[src/rtl/mem_arbiter_if.sv]
// Requester-side bundle for one mem_arbiter port (instruction or data cache).
// The cache drives the master side; the arbiter takes the slave side.
interface mem_arbiter_if #(
  parameter int ADDR_W = 32,
  parameter int BLK_W  = 256
);
  logic              req;
  logic              we;
  logic [ADDR_W-1:0] addr;
  logic [BLK_W-1:0]  wdata;
  logic              done;
  logic [BLK_W-1:0]  rdata;

  modport master (output req, we, addr, wdata, input done, rdata);
  modport slave  (input req, we, addr, wdata, output done, rdata);
endinterface

[src/rtl/mem_arbiter.sv]
// Two-port arbiter/sequencer in front of the shared 256-bit block memory.
// Define MEMARB_FIXED_PRIO_EN for fixed data-cache priority; default is round robin.
module mem_arbiter #(
  parameter int ADDR_W = 32,
  parameter int BLK_W  = 256
) (
  input  logic              clk,
  input  logic              reset_n,
  mem_arbiter_if.slave      ip,
  mem_arbiter_if.slave      dp,
  output logic              blockread,
  output logic              blockwrite,
  output logic [ADDR_W-1:0] blockaddr,
  output logic [BLK_W-1:0]  writeblock,
  input  logic [BLK_W-1:0]  readblock,
  input  logic              ready
);

  typedef enum logic [2:0] {IDLE, RD_ISSUE, RD_WAIT, WR_ISSUE, DONE} state_t;

  state_t            state_q, state_d;
  logic              gnt_q, gnt_d;       // port being served: 0 = icache, 1 = dcache
  logic              blockread_d, blockwrite_d;
  logic [ADDR_W-1:0] blockaddr_d;
  logic [BLK_W-1:0]  writeblock_d;
  logic              i_done_q, i_done_d, d_done_q, d_done_d;
  logic [BLK_W-1:0]  i_rdata_q, i_rdata_d, d_rdata_q, d_rdata_d;
  logic              grant;
  logic              winner;

  // A new grant waits for the memory to be idle, which also covers a read
  // still counting down after a mid-operation reset.
  assign grant = (state_q == IDLE) && ready && (ip.req || dp.req);

`ifdef MEMARB_FIXED_PRIO_EN
  assign winner = dp.req;
`else
  logic last_grant_q;

  assign winner = (ip.req && dp.req) ? ~last_grant_q : dp.req;

  always_ff @(posedge clk or negedge reset_n) begin
    if (!reset_n)   last_grant_q <= 1'b1;
    else if (grant) last_grant_q <= winner;
  end
`endif

  always_comb begin
    // NOTE: every signal gets a default before the case so no path leaves it unassigned (no latches).
    state_d      = state_q;
    gnt_d        = gnt_q;
    blockread_d  = blockread;
    blockwrite_d = blockwrite;
    blockaddr_d  = blockaddr;
    writeblock_d = writeblock;
    i_done_d     = 1'b0;
    d_done_d     = 1'b0;
    i_rdata_d    = i_rdata_q;
    d_rdata_d    = d_rdata_q;

    case (state_q)
      IDLE: begin
        if (grant) begin
          gnt_d        = winner;
          blockaddr_d  = winner ? dp.addr  : ip.addr;
          writeblock_d = winner ? dp.wdata : ip.wdata;
          if (winner ? dp.we : ip.we) begin
            blockwrite_d = 1'b1;
            state_d      = WR_ISSUE;
          end else begin
            blockread_d = 1'b1;
            state_d     = RD_ISSUE;
          end
        end
      end
      RD_ISSUE: begin
        if (!ready) begin
          blockread_d = 1'b0;
          state_d     = RD_WAIT;
        end
      end
      RD_WAIT: begin
        if (ready) begin
          if (gnt_q) begin
            d_rdata_d = readblock;
            d_done_d  = 1'b1;
          end else begin
            i_rdata_d = readblock;
            i_done_d  = 1'b1;
          end
          state_d = DONE;
        end
      end
      WR_ISSUE: begin
        blockwrite_d = 1'b0;
        if (gnt_q) d_done_d = 1'b1;
        else       i_done_d = 1'b1;
        state_d = DONE;
      end
      // Turnaround cycle lets the requester drop req before IDLE re-arbitrates.
      DONE:    state_d = IDLE;
      default: state_d = IDLE;
    endcase
  end

  always_ff @(posedge clk or negedge reset_n) begin
    if (!reset_n) begin
      state_q    <= IDLE;
      gnt_q      <= 1'b0;
      blockread  <= 1'b0;
      blockwrite <= 1'b0;
      blockaddr  <= '0;
      writeblock <= '0;
      i_done_q   <= 1'b0;
      d_done_q   <= 1'b0;
      // NOTE: the wide data registers are plain flops, not a RAM, so they take the reset too.
      i_rdata_q  <= '0;
      d_rdata_q  <= '0;
    end else begin
      // NOTE: non-blocking assignments so every flop samples pre-edge values.
      state_q    <= state_d;
      gnt_q      <= gnt_d;
      blockread  <= blockread_d;
      blockwrite <= blockwrite_d;
      blockaddr  <= blockaddr_d;
      writeblock <= writeblock_d;
      i_done_q   <= i_done_d;
      d_done_q   <= d_done_d;
      i_rdata_q  <= i_rdata_d;
      d_rdata_q  <= d_rdata_d;
    end
  end

  assign ip.done  = i_done_q;
  assign dp.done  = d_done_q;
  assign ip.rdata = i_rdata_q;
  assign dp.rdata = d_rdata_q;

endmodule

[src/flat_wrapper.sv]
// flat-port wrapper written by rule: the top's interface ports become plain ports
module mem_arbiter_flat 
#(
  parameter int ADDR_W = 32,
  parameter int BLK_W  = 256
)
  (clk, reset_n, blockread, blockwrite, blockaddr, writeblock, readblock, ready, ip_req, ip_we, ip_addr, ip_wdata, ip_done, ip_rdata, dp_req, dp_we, dp_addr, dp_wdata, dp_done, dp_rdata);
  mem_arbiter_if #(.ADDR_W(ADDR_W), .BLK_W(BLK_W)) ip_i ();
  mem_arbiter_if #(.ADDR_W(ADDR_W), .BLK_W(BLK_W)) dp_i ();
  input  logic clk;
  input  logic reset_n;
  output logic blockread;
  output logic blockwrite;
  output logic [ADDR_W-1:0] blockaddr;
  output logic [BLK_W-1:0] writeblock;
  input  logic [BLK_W-1:0] readblock;
  input  logic ready;
  input wire logic [$bits(ip_i.req)-1:0] ip_req;
  input wire logic [$bits(ip_i.we)-1:0] ip_we;
  input wire logic [$bits(ip_i.addr)-1:0] ip_addr;
  input wire logic [$bits(ip_i.wdata)-1:0] ip_wdata;
  output wire logic [$bits(ip_i.done)-1:0] ip_done;
  output wire logic [$bits(ip_i.rdata)-1:0] ip_rdata;
  input wire logic [$bits(dp_i.req)-1:0] dp_req;
  input wire logic [$bits(dp_i.we)-1:0] dp_we;
  input wire logic [$bits(dp_i.addr)-1:0] dp_addr;
  input wire logic [$bits(dp_i.wdata)-1:0] dp_wdata;
  output wire logic [$bits(dp_i.done)-1:0] dp_done;
  output wire logic [$bits(dp_i.rdata)-1:0] dp_rdata;
  assign ip_i.req = ip_req;
  assign ip_i.we = ip_we;
  assign ip_i.addr = ip_addr;
  assign ip_i.wdata = ip_wdata;
  assign ip_done = ip_i.done;
  assign ip_rdata = ip_i.rdata;
  assign dp_i.req = dp_req;
  assign dp_i.we = dp_we;
  assign dp_i.addr = dp_addr;
  assign dp_i.wdata = dp_wdata;
  assign dp_done = dp_i.done;
  assign dp_rdata = dp_i.rdata;
  mem_arbiter #(.ADDR_W(ADDR_W), .BLK_W(BLK_W)) u_core (.clk(clk), .reset_n(reset_n), .ip(ip_i), .dp(dp_i), .blockread(blockread), .blockwrite(blockwrite), .blockaddr(blockaddr), .writeblock(writeblock), .readblock(readblock), .ready(ready));
endmodule
[config.mk]
export PLATFORM = ihp-sg13g2
export DESIGN_NAME = mem_arbiter_flat
export DESIGN_NICKNAME = d
export VERILOG_FILES = /design/src/rtl/mem_arbiter_if.sv /design/src/rtl/mem_arbiter.sv /design/src/flat_wrapper.sv
export SDC_FILE = /design/constraint.sdc
export NUM_CORES = 1
export LEC_CHECK = 0
export BUFFER_PORTS_ARGS = -buffer_cell sg13g2_buf_2
export CORE_AREA = 20 20 544 547
export DETAILED_ROUTE_END_ITERATION = 10
export DIE_AREA = 0 0 564 567
export RECOVER_POWER = 100
export SLEW_MARGIN = 5
export SYNTH_ARGS = -nofsm -noshare
export SYNTH_HDL_FRONTEND = slang
export SYNTH_SLANG_ARGS = --single-unit
[constraint.sdc]
create_clock -name clk -period 1.46 [get_ports clk]
set_input_delay 0.292 -clock clk [delete_from_list [all_inputs] [get_ports clk]]
set_output_delay 0.292 -clock clk [all_outputs]
set_load 0.05 [all_outputs]
==> Word level (Yosys, flattened, before mapping) <==
Index checks and enable logic that the tools add are counted.
{ "op_classes": {"eq_ne": 8, "reduce_logical": 13, "bitwise_logic": 2, "muxes": 22} }
{ "op_table": {"columns": ["operator", "n"], "rows": [
  ["$mux W256", 1],
  ["$mux W32", 1],
  ["$pmux W3 S4", 1],
  ["$reduce_and A3 Y1", 4],
  ["$mux W1", 11],
  ["$mux W3", 3],
  ["$ne A2 B2 Y1 const B", 4],
  ["$pmux W1 S2", 4],
  ["$eq A3 B2 Y1 const B", 2],
  ["$reduce_and A4 Y1", 1],
  ["$reduce_bool A2 Y1", 2],
  ["$eq A3 B1 Y1 const B", 1],
  ["$logic_and A1 B1 Y1", 3],
  ["$logic_not A3 Y1", 1],
  ["$mux W2", 1],
  ["$ne A2 B1 Y1 const B", 1],
  ["$not A1 Y1", 2],
  ["$reduce_and A2 Y1", 1],
  ["$logic_or A1 B1 Y1", 1]
]} }
{ "totals": {"input_bits": 839, "reg_bits": 809, "output_inout_bits": 804, "elab_cells": 56} }

==> Logic depth before layout (Yosys ltp) <==
Gate-level depths: netlist (run 1).
{ "logic_depth": {"word_depth": 6, "depth_mapped": 9, "depth_no_buf": 4} }

==> Worst setup path before layout (run 1) <==
OpenSTA, ideal clock, no wires.
{ "synth_path": {"path_kind": "input-to-reg", "start": "in ready", "end": "reg u_core.writeblock[100]", "required_time_ns": 1.337, "arrival_ns": 1.042, "path_slack_ns": 0.295, "cell_stages": 7, "path_buffers": 4, "setup_time_ns": 0.123, "path_cell_list": "buf_8 nand2b_2 nor4_2 buf_8 buf_16 buf_16 mux2_1"} }
{ "synth_via": {"elab_chain_len": 3} }
{ "synth_rtl": {"columns": ["item", "line_no", "source"], "rows": [
  ["start, declared", "flat_wrapper.sv:17", "input logic ready;"],
  ["$logic_and A1 B1 Y1 (2 in series)", "mem_arbiter.sv:33", "assign grant = (state_q == IDLE) && ready && (ip.req || dp.req);"],
  ["$reduce_and A2 Y1 (no source line)", null, null],
  ["end signal, assigned", "mem_arbiter.sv:126", "writeblock <= writeblock_d;"],
  ["end, declared", "mem_arbiter.sv:14", "output logic [BLK_W-1:0] writeblock,"]
]} }
No other way between the ends.
A chain may end at the register's enable or synchronous reset.

==> run_results.csv, run 1 <==
group,metric,value,unit
power_and_ir_drop,comb_power_share,0.383,
route,routed_via_density,6.225,
route,antenna_left,0,
power_and_ir_drop,internal_power,72.66,mW
placed_design,hpwlAfterDp,216300,um
clock_network,cts_tree,"built",
sta,worst_slew_pin_slew,0.2974,ns
sta,setup_slack,0.07023,ns
floorplanning,dieArea,0.3198,mm2
final_layout,drive_above_1_share,0.4630,
clock_network,root_buffer,"buf_16",
worst_setup_path,cpMaxStageDelayCell,"buf_1",
status,violations,"max-fanout violations",
global_route,first_global_vias,28330,
global_route,grt_max_degree,17,
logic_synthesis,synth_top_area_cell,"dfrbpq_1",
floorplanning,core_area,0.2732,mm2
worst_setup_path,critPathMaxStageDelay,0.26,ns
status,status,"finished with violations",
floorplanning,initial_core_util,0.2348,
sta,slew_headroom,0.8814,
route,drt-initial-drc-count,1519,
logic_synthesis,synth_top_cells_by_count,"1090 x mux2_1, 809 x dfrbpq_1, 73 x buf_16, 33 x buf_8, 21 x buf_4",
sta,maxSlewViolCount,0,
power_and_ir_drop,pwr-share-seq,0.440,
final_layout,nFillCells,17130,
global_route,grt_usage,0.09564,
run,maxCapViolCount,0,
power_and_ir_drop,ir_drop,15.93,mV
clock_network,cts_buffers,119,
clock_network,clockBufferDepth,3,
route,wl_per_cell,58.99,um
hold_path,min_path_type,"input pin to register",
floorplanning,ios,1643,
global_route,antenna_found_initial,48,
power_and_ir_drop,p_per_area,1286,mW/mm2
logic_synthesis,synth_area_per_cell,31.13,um2
placed_design,pre_cts_ws,-0.4327,ns
sta,post-route-period-util,0.9519,
worst_setup_path,cpLargestDelayFamily,"buffers and inverters",
placed_design,port_buffers,1642,
final_layout,final_nets,5036,
sta,final-setup-viol-count,0,
route,vias,26210,
sta,fmax,719.5,MHz
power_and_ir_drop,p_leak,12420,nW
logic_synthesis,synth_seq_cells,809,
logic_synthesis,yosys_warnings,1,
power_and_ir_drop,design_power_total,112.0,mW
worst_setup_path,crit_fanout,8,
logic_synthesis,synthTopCellsByArea,"dfrbpq_1 62%, mux2_1 31%, buf_16 5.2%",
worst_setup_path,cp_common_cell,"buf_1",
logic_synthesis,synthFlopType,"dfrbpq_1",
worst_setup_path,startpoint_type,"input pin",
final_layout,fin_area,0.08708,mm2
floorplanning,die_height,567,um
logic_synthesis,syn-cell-area,0.06414,mm2
worst_setup_path,cp_cell_sequence,"buf_1 > buf_16 > buf_1 > buf_1 > buf_4 > buf_1",
logic_synthesis,synth_nets,2899,
worst_setup_path,worst_ep_required_time,1.64,ns
worst_setup_path,arrival,1.57,ns
clock_network,clkSinkCount,809,
global_route,grt_overflow_total,0,
route,drc_errors,0,
final_layout,utilization,0.3188,
sta,fanout_violations,1,
sta,finalHoldViolations,0,
logic_synthesis,synth_top_area_frac,0.6179,
worst_setup_path,endpoint_kind,"asynchronous set/reset pin",
logic_synthesis,yosysMostFrequentCell,"mux2_1",
sta,fin_crit,1.390,ns
power_and_ir_drop,clock_power_share,0.177,
logic_synthesis,synth-seq-area-share,0.6179,
worst_setup_path,crit_buf_inv,6,
placed_design,dpl-instance-area,0.07969,mm2
placed_design,gp_congestion,0.6930,
power_and_ir_drop,switchingPower,39.29,mW
floorplanning,die_w,564,um
floorplanning,tapCellCount,0,
route,routed_wl,248300,um
global_route,grt_pass1_wl,317300,um
worst_setup_path,criticalPathCategory,"input pin to asynchronous set/reset pin",
clock_network,cts.clk_slew.worst_paths,0.02,ns
sta,skew,0.02035,ns
power_and_ir_drop,swShare,0.3509,
final_layout,syn_to_final_growth,35.78,%
clock_network,htreeDepth,4,
logic_synthesis,synth_cells,2060,
clock_network,insertion_delay,0.38,ns
route,dr.pass1.iters,5,
logic_synthesis,synth_cell_types,25,
floorplanning,row_count,138,
[metal layers]
metal | up-vias | routed length, um | GRT usage
Metal3 | 607 | 123200 | 0.1737
Metal2 | 13110 | 118400 | 0.2075
Metal4 | 100 | 5022 | 0.002410
Metal5 | - | 1688 | 0.001499
Metal1 | 12390 | - | -
[final cells by class]
type	instances	area [um2]	share of cell area
inverters	4	21.77	0.0002500
multi-input cells	1116	20060	0.2303
diodes	3	16.33	0.0001875
clock buffers	130	5897	0.06771
repair buffers	2147	21460	0.2464
clock inverters	1	5.443	0.00006251
flip-flops and latches	809	39630	0.4551
[cells in the final DEF, fill, tap and decap left out, types with 2 or more instances in the layout]
| master | instances |
|---|---|
| o21ai_1 | 5 |
| nor2_1 | 4 |
| nand2b_2 | 2 |
| buf_16 | 140 |
| dlygate4sd3_1 | 100 |
| antennanp | 3 |
| nand2_1 | 2 |
| buf_1 | 235 |
| dfrbpq_1 | 809 |
| buf_4 | 47 |
| mux2_1 | 1090 |
| buf_2 | 1682 |
| buf_8 | 73 |
| inv_1 | 5 |
[path summary, 6_finish.rpt]
kind,start,end,slack (ns),cells past startpoint
worst min-delay path,readblock[36],u_core.ip.rdata[36],0.13,2
max in group clk,u_core.state_q[0],u_core.writeblock[195],0.10,8
min in group asynchronous,reset_n,u_core.writeblock[11],0.34,1
worst max register to register,u_core.state_q[0],u_core.writeblock[195],0.10,8
worst max-delay path,reset_n,u_core.dp.rdata[59],0.07,6
worst min register to register,u_core.blockwrite,u_core.blockwrite,0.29,2
[registers in the layout, indices dropped and copies added, names as in the netlist]
signal	flops
u_core.dp.rdata	256
u_core.ip.rdata	256
u_core.writeblock	256
u_core.blockaddr	32
u_core.state_q	3
u_core.blockread	1
u_core.blockwrite	1
u_core.dp.done	1
u_core.gnt_q	1
u_core.ip.done	1
u_core.last_grant_q	1
[power by group through the flow]
stage / sequential [mW] / clock (mW) / combinational, mW
6_report: 49.3 / 19.8 / 42.8
5_1_grt: 50.1 / 20.7 / 44.1
4_1_cts: 49.3 / 19.9 / 42.7
3_5_place_dp: 49.3 / 0 / 42.6
3_3_place_gp: 49.3 / 0 / 42.4
2_1_floorplan: 65.1 / 0 / 11.3
[cells by family after synthesis]
family | synth area share
flops | 0.6179
mux | 0.3084
xor+xnor | 0.0002263
compound gates | 0.001047
buf+inv | 0.06934
simple gates | 0.003084
[repair_timing]
item / in CTS / in global routing
setup buffers: 0 / 4
hold buffers: 42 / 58
endpoints found under the hold margin: 62 / 94
pin swaps: 0 / 2
setup endpoints to repair: 9 / 164
resized for setup: 3 / 19
[per-stage QoR]
step / TNS (ns) / instances / hold WS [ns]
after floorplan: 0 / 2060 / 0.3005
after global placement: -14.46 / 3965 / 0.2797
after detailed placement: -20.56 / 3973 / 0.2881
after CTS: 0 / 4145 / 0.0003850
after global routing: -0.01462 / 4210 / 0.0005070
final: 0 / 4210 / 0.1256
No activity file was read; power rests on OpenSTA's default activity.
==> run 2, diff against run 1 <==
Settings changed: BUFFER_PORTS_ARGS -buffer_cell sg13g2_buf_2 to not set, CORE_AREA 20 20 544 547 to 20 20 547 550, CTS_CLUSTER_DIAMETER set to 200, DIE_AREA 0 0 564 567 to 0 0 567 570, DONT_BUFFER_PORTS set to 1.
==> run 2 against run 1 <==
The run ends with max-fanout violations, negative setup slack unresolved. Flip-flop and latch count unchanged. Sequential power is 44% higher. Register-to-register slack worse by 0.15 ns. Critical path type is now register to register. Highest routed layer unchanged.
==> run_results.csv, run 2 (synthesis gave the netlist of run 1 again) <==
group,metric,value,unit
final_layout,layout_commonest_cell,"mux2_1",
global_route,grt_overflow_total,0,
sta,finalHoldViolations,0,
hold_path,min_path_type,"input pin to asynchronous set/reset pin",
placed_design,gp_congestion,0.7335,
floorplanning,tapCellCount,0,
global_route,grt_usage,0.08851,
sta,worst_slew_pin_slew,0.5928,ns
floorplanning,die_height,570,um
placed_design,hpwlAfterDp,198300,um
sta,maxSlewViolCount,0,
status,violations,"max-fanout violations, negative setup slack",
sta,fmax,662.0,MHz
worst_setup_path,cpMaxStageDelayCell,"buf_1",
clock_network,clkSinkCount,809,
floorplanning,dieArea,0.3232,mm2
sta,setup_slack,-0.05053,ns
global_route,antenna_found_initial,87,
worst_setup_path,cp_cell_sequence,"nand2b_1 > nor3_2 > buf_8 > buf_8 > buf_1 > buf_1 > mux2_1",
run,maxCapViolCount,0,
route,wl_per_cell,82.10,um
route,drt-initial-drc-count,1785,
sta,fin_crit,1.511,ns
floorplanning,core_area,0.2767,mm2
route,dr.pass1.iters,5,
clock_network,cts_tree,"built",
worst_setup_path,crit_fanout,8,
global_route,first_global_vias,22080,
global_route,grt_max_degree,256,
sta,final-setup-viol-count,34,
sta,slew_headroom,0.7636,
route,routed_via_density,7.758,
clock_network,insertion_delay,0.41,ns
final_layout,drive_above_1_share,0.1132,
global_route,metal4_usage,0.004401,
floorplanning,initial_core_util,0.2318,
placed_design,dpl-instance-area,0.06408,mm2
power_and_ir_drop,p_leak,13240,nW
sta,post-route-period-util,1.035,
global_route,busiest_layer,"Metal2",
final_layout,final_cell_mix,"1070 x mux2_1, 803 x dfrbpq_1, 455 x dlygate4sd3_1, 191 x buf_1, 150 x buf_16",
route,vias,22400,
worst_setup_path,criticalPathCategory,"register to register",
status,status,"finished with violations",
floorplanning,row_count,139,
worst_setup_path,critPathMaxStageDelay,0.23,ns
sta,fin_tns_setup,-0.5240,ns
final_layout,syn_to_final_growth,21.19,%
sta,rsz0062_at_grt,"yes",
worst_setup_path,arrival,1.78,ns
final_layout,fin_area,0.07773,mm2
floorplanning,die_w,567,um
worst_setup_path,crit_buf_inv,4,
clock_network,root_buffer,"buf_16",
floorplanning,ios,1643,
clock_network,clockBufferDepth,3,
clock_network,cts.clk_slew.worst_paths,0.02,ns
sta,skew,0.06056,ns
final_layout,final_nets,3700,
worst_setup_path,worst_ep_required_time,1.73,ns
global_route,grt_pass1_wl,290200,um
worst_setup_path,startpoint_type,"register",
clock_network,cts_buffers,119,
global_route,grt_util_metal2,0.1895,
route,routed_wl,237000,um
worst_setup_path,cpLargestDelayFamily,"buffers and inverters",
power_and_ir_drop,p_per_area,1345,mW/mm2
worst_setup_path,endpoint_kind,"register",
placed_design,port_buffers,0,
sta,fanout_violations,2,
route,antenna_left,0,
clock_network,htreeDepth,4,
route,drc_errors,0,
power_and_ir_drop,ir_drop,15.83,mV
global_route,use_metal3,0.1573,
-- run 2: area by class of cell --
cell class                      instances  area, um2
Inverter                                4      21.77
Multi-Input combinational cell       1116      20090
Clock buffer                          130       5897
Timing Repair Buffer                  811      11990
Antenna cell                           16      87.09
Fill cell                           17180     198900
Clock inverter                          1      5.443
Sequential cell                       809      39640
-- run 2: worst paths after layout --
kind                                   startpoint                endpoint  slack [ns]  cells past startpoint
max in group asynchronous                 reset_n    u_core.dp.rdata[152]        0.11                      6
worst max-delay path            u_core.state_q[0]    u_core.ip.rdata[178]       -0.05                      7
worst min register to register       u_core.gnt_q          u_core.ip.done        0.32                      1
worst min-delay path                      reset_n  u_core.writeblock[106]        0.08                      0
min in group clk                     readblock[0]      u_core.ip.rdata[0]        0.09                      1
worst max register to register  u_core.state_q[0]    u_core.ip.rdata[178]       -0.05                      7
-- run 2: worst reg2reg max path, stage by stage, from the launching register on --
cell and delay [ns]:
dfrbpq_1 0.20, nand2b_1 0.19, nor3_2 0.12, buf_8 0.14, buf_8 0.12, buf_1 0.24, buf_1 0.22, mux2_1 0.20
-- run 2: routing by layer --
| metal | wire length (um) | vias to the layer above |
|---|---|---|
| Metal1 | - | 9721 |
| Metal4 | 9608 | 233 |
| Metal3 | 114400 | 1012 |
| Metal2 | 108000 | 11430 |
| Metal5 | 5048 | - |
-- run 2: timing repair --
action / in CTS / in global routing
hold endpoints to repair: 502 / 136
cloned: 0 / 0
setup endpoints to repair: 444 / 276
setup buffers: 28 / 8
pin swaps: 1 / 1
resized for setup: 118 / 62
hold buffers: 252 / 203
-- run 2: where the power goes --
group | total (mW) | internal (mW) | switching, mW
Clock | 19.8 | 12.9 | 6.89
Combinational | 13.7 | 9.44 | 4.30
Sequential | 71.0 | 44.9 | 26.2
-- run 2: through the flow --
step | instances | util | power (mW) | setup slack (ns) | hold WS [ns]
floorplan | 2060 | - | 76.40 | 0.2946 | 0.3005
global placement | 2252 | 0.2314 | 83.55 | -0.8822 | 0.3240
detailed placement | 2260 | 0.2316 | 83.68 | -0.9473 | 0.3207
CTS | 2669 | 0.2709 | 104.4 | -0.1914 | 0.003386
global route | 2885 | 0.2809 | 107.2 | -0.06112 | -0.009440
finish | 2887 | 0.2809 | 104.6 | -0.05053 | 0.07516
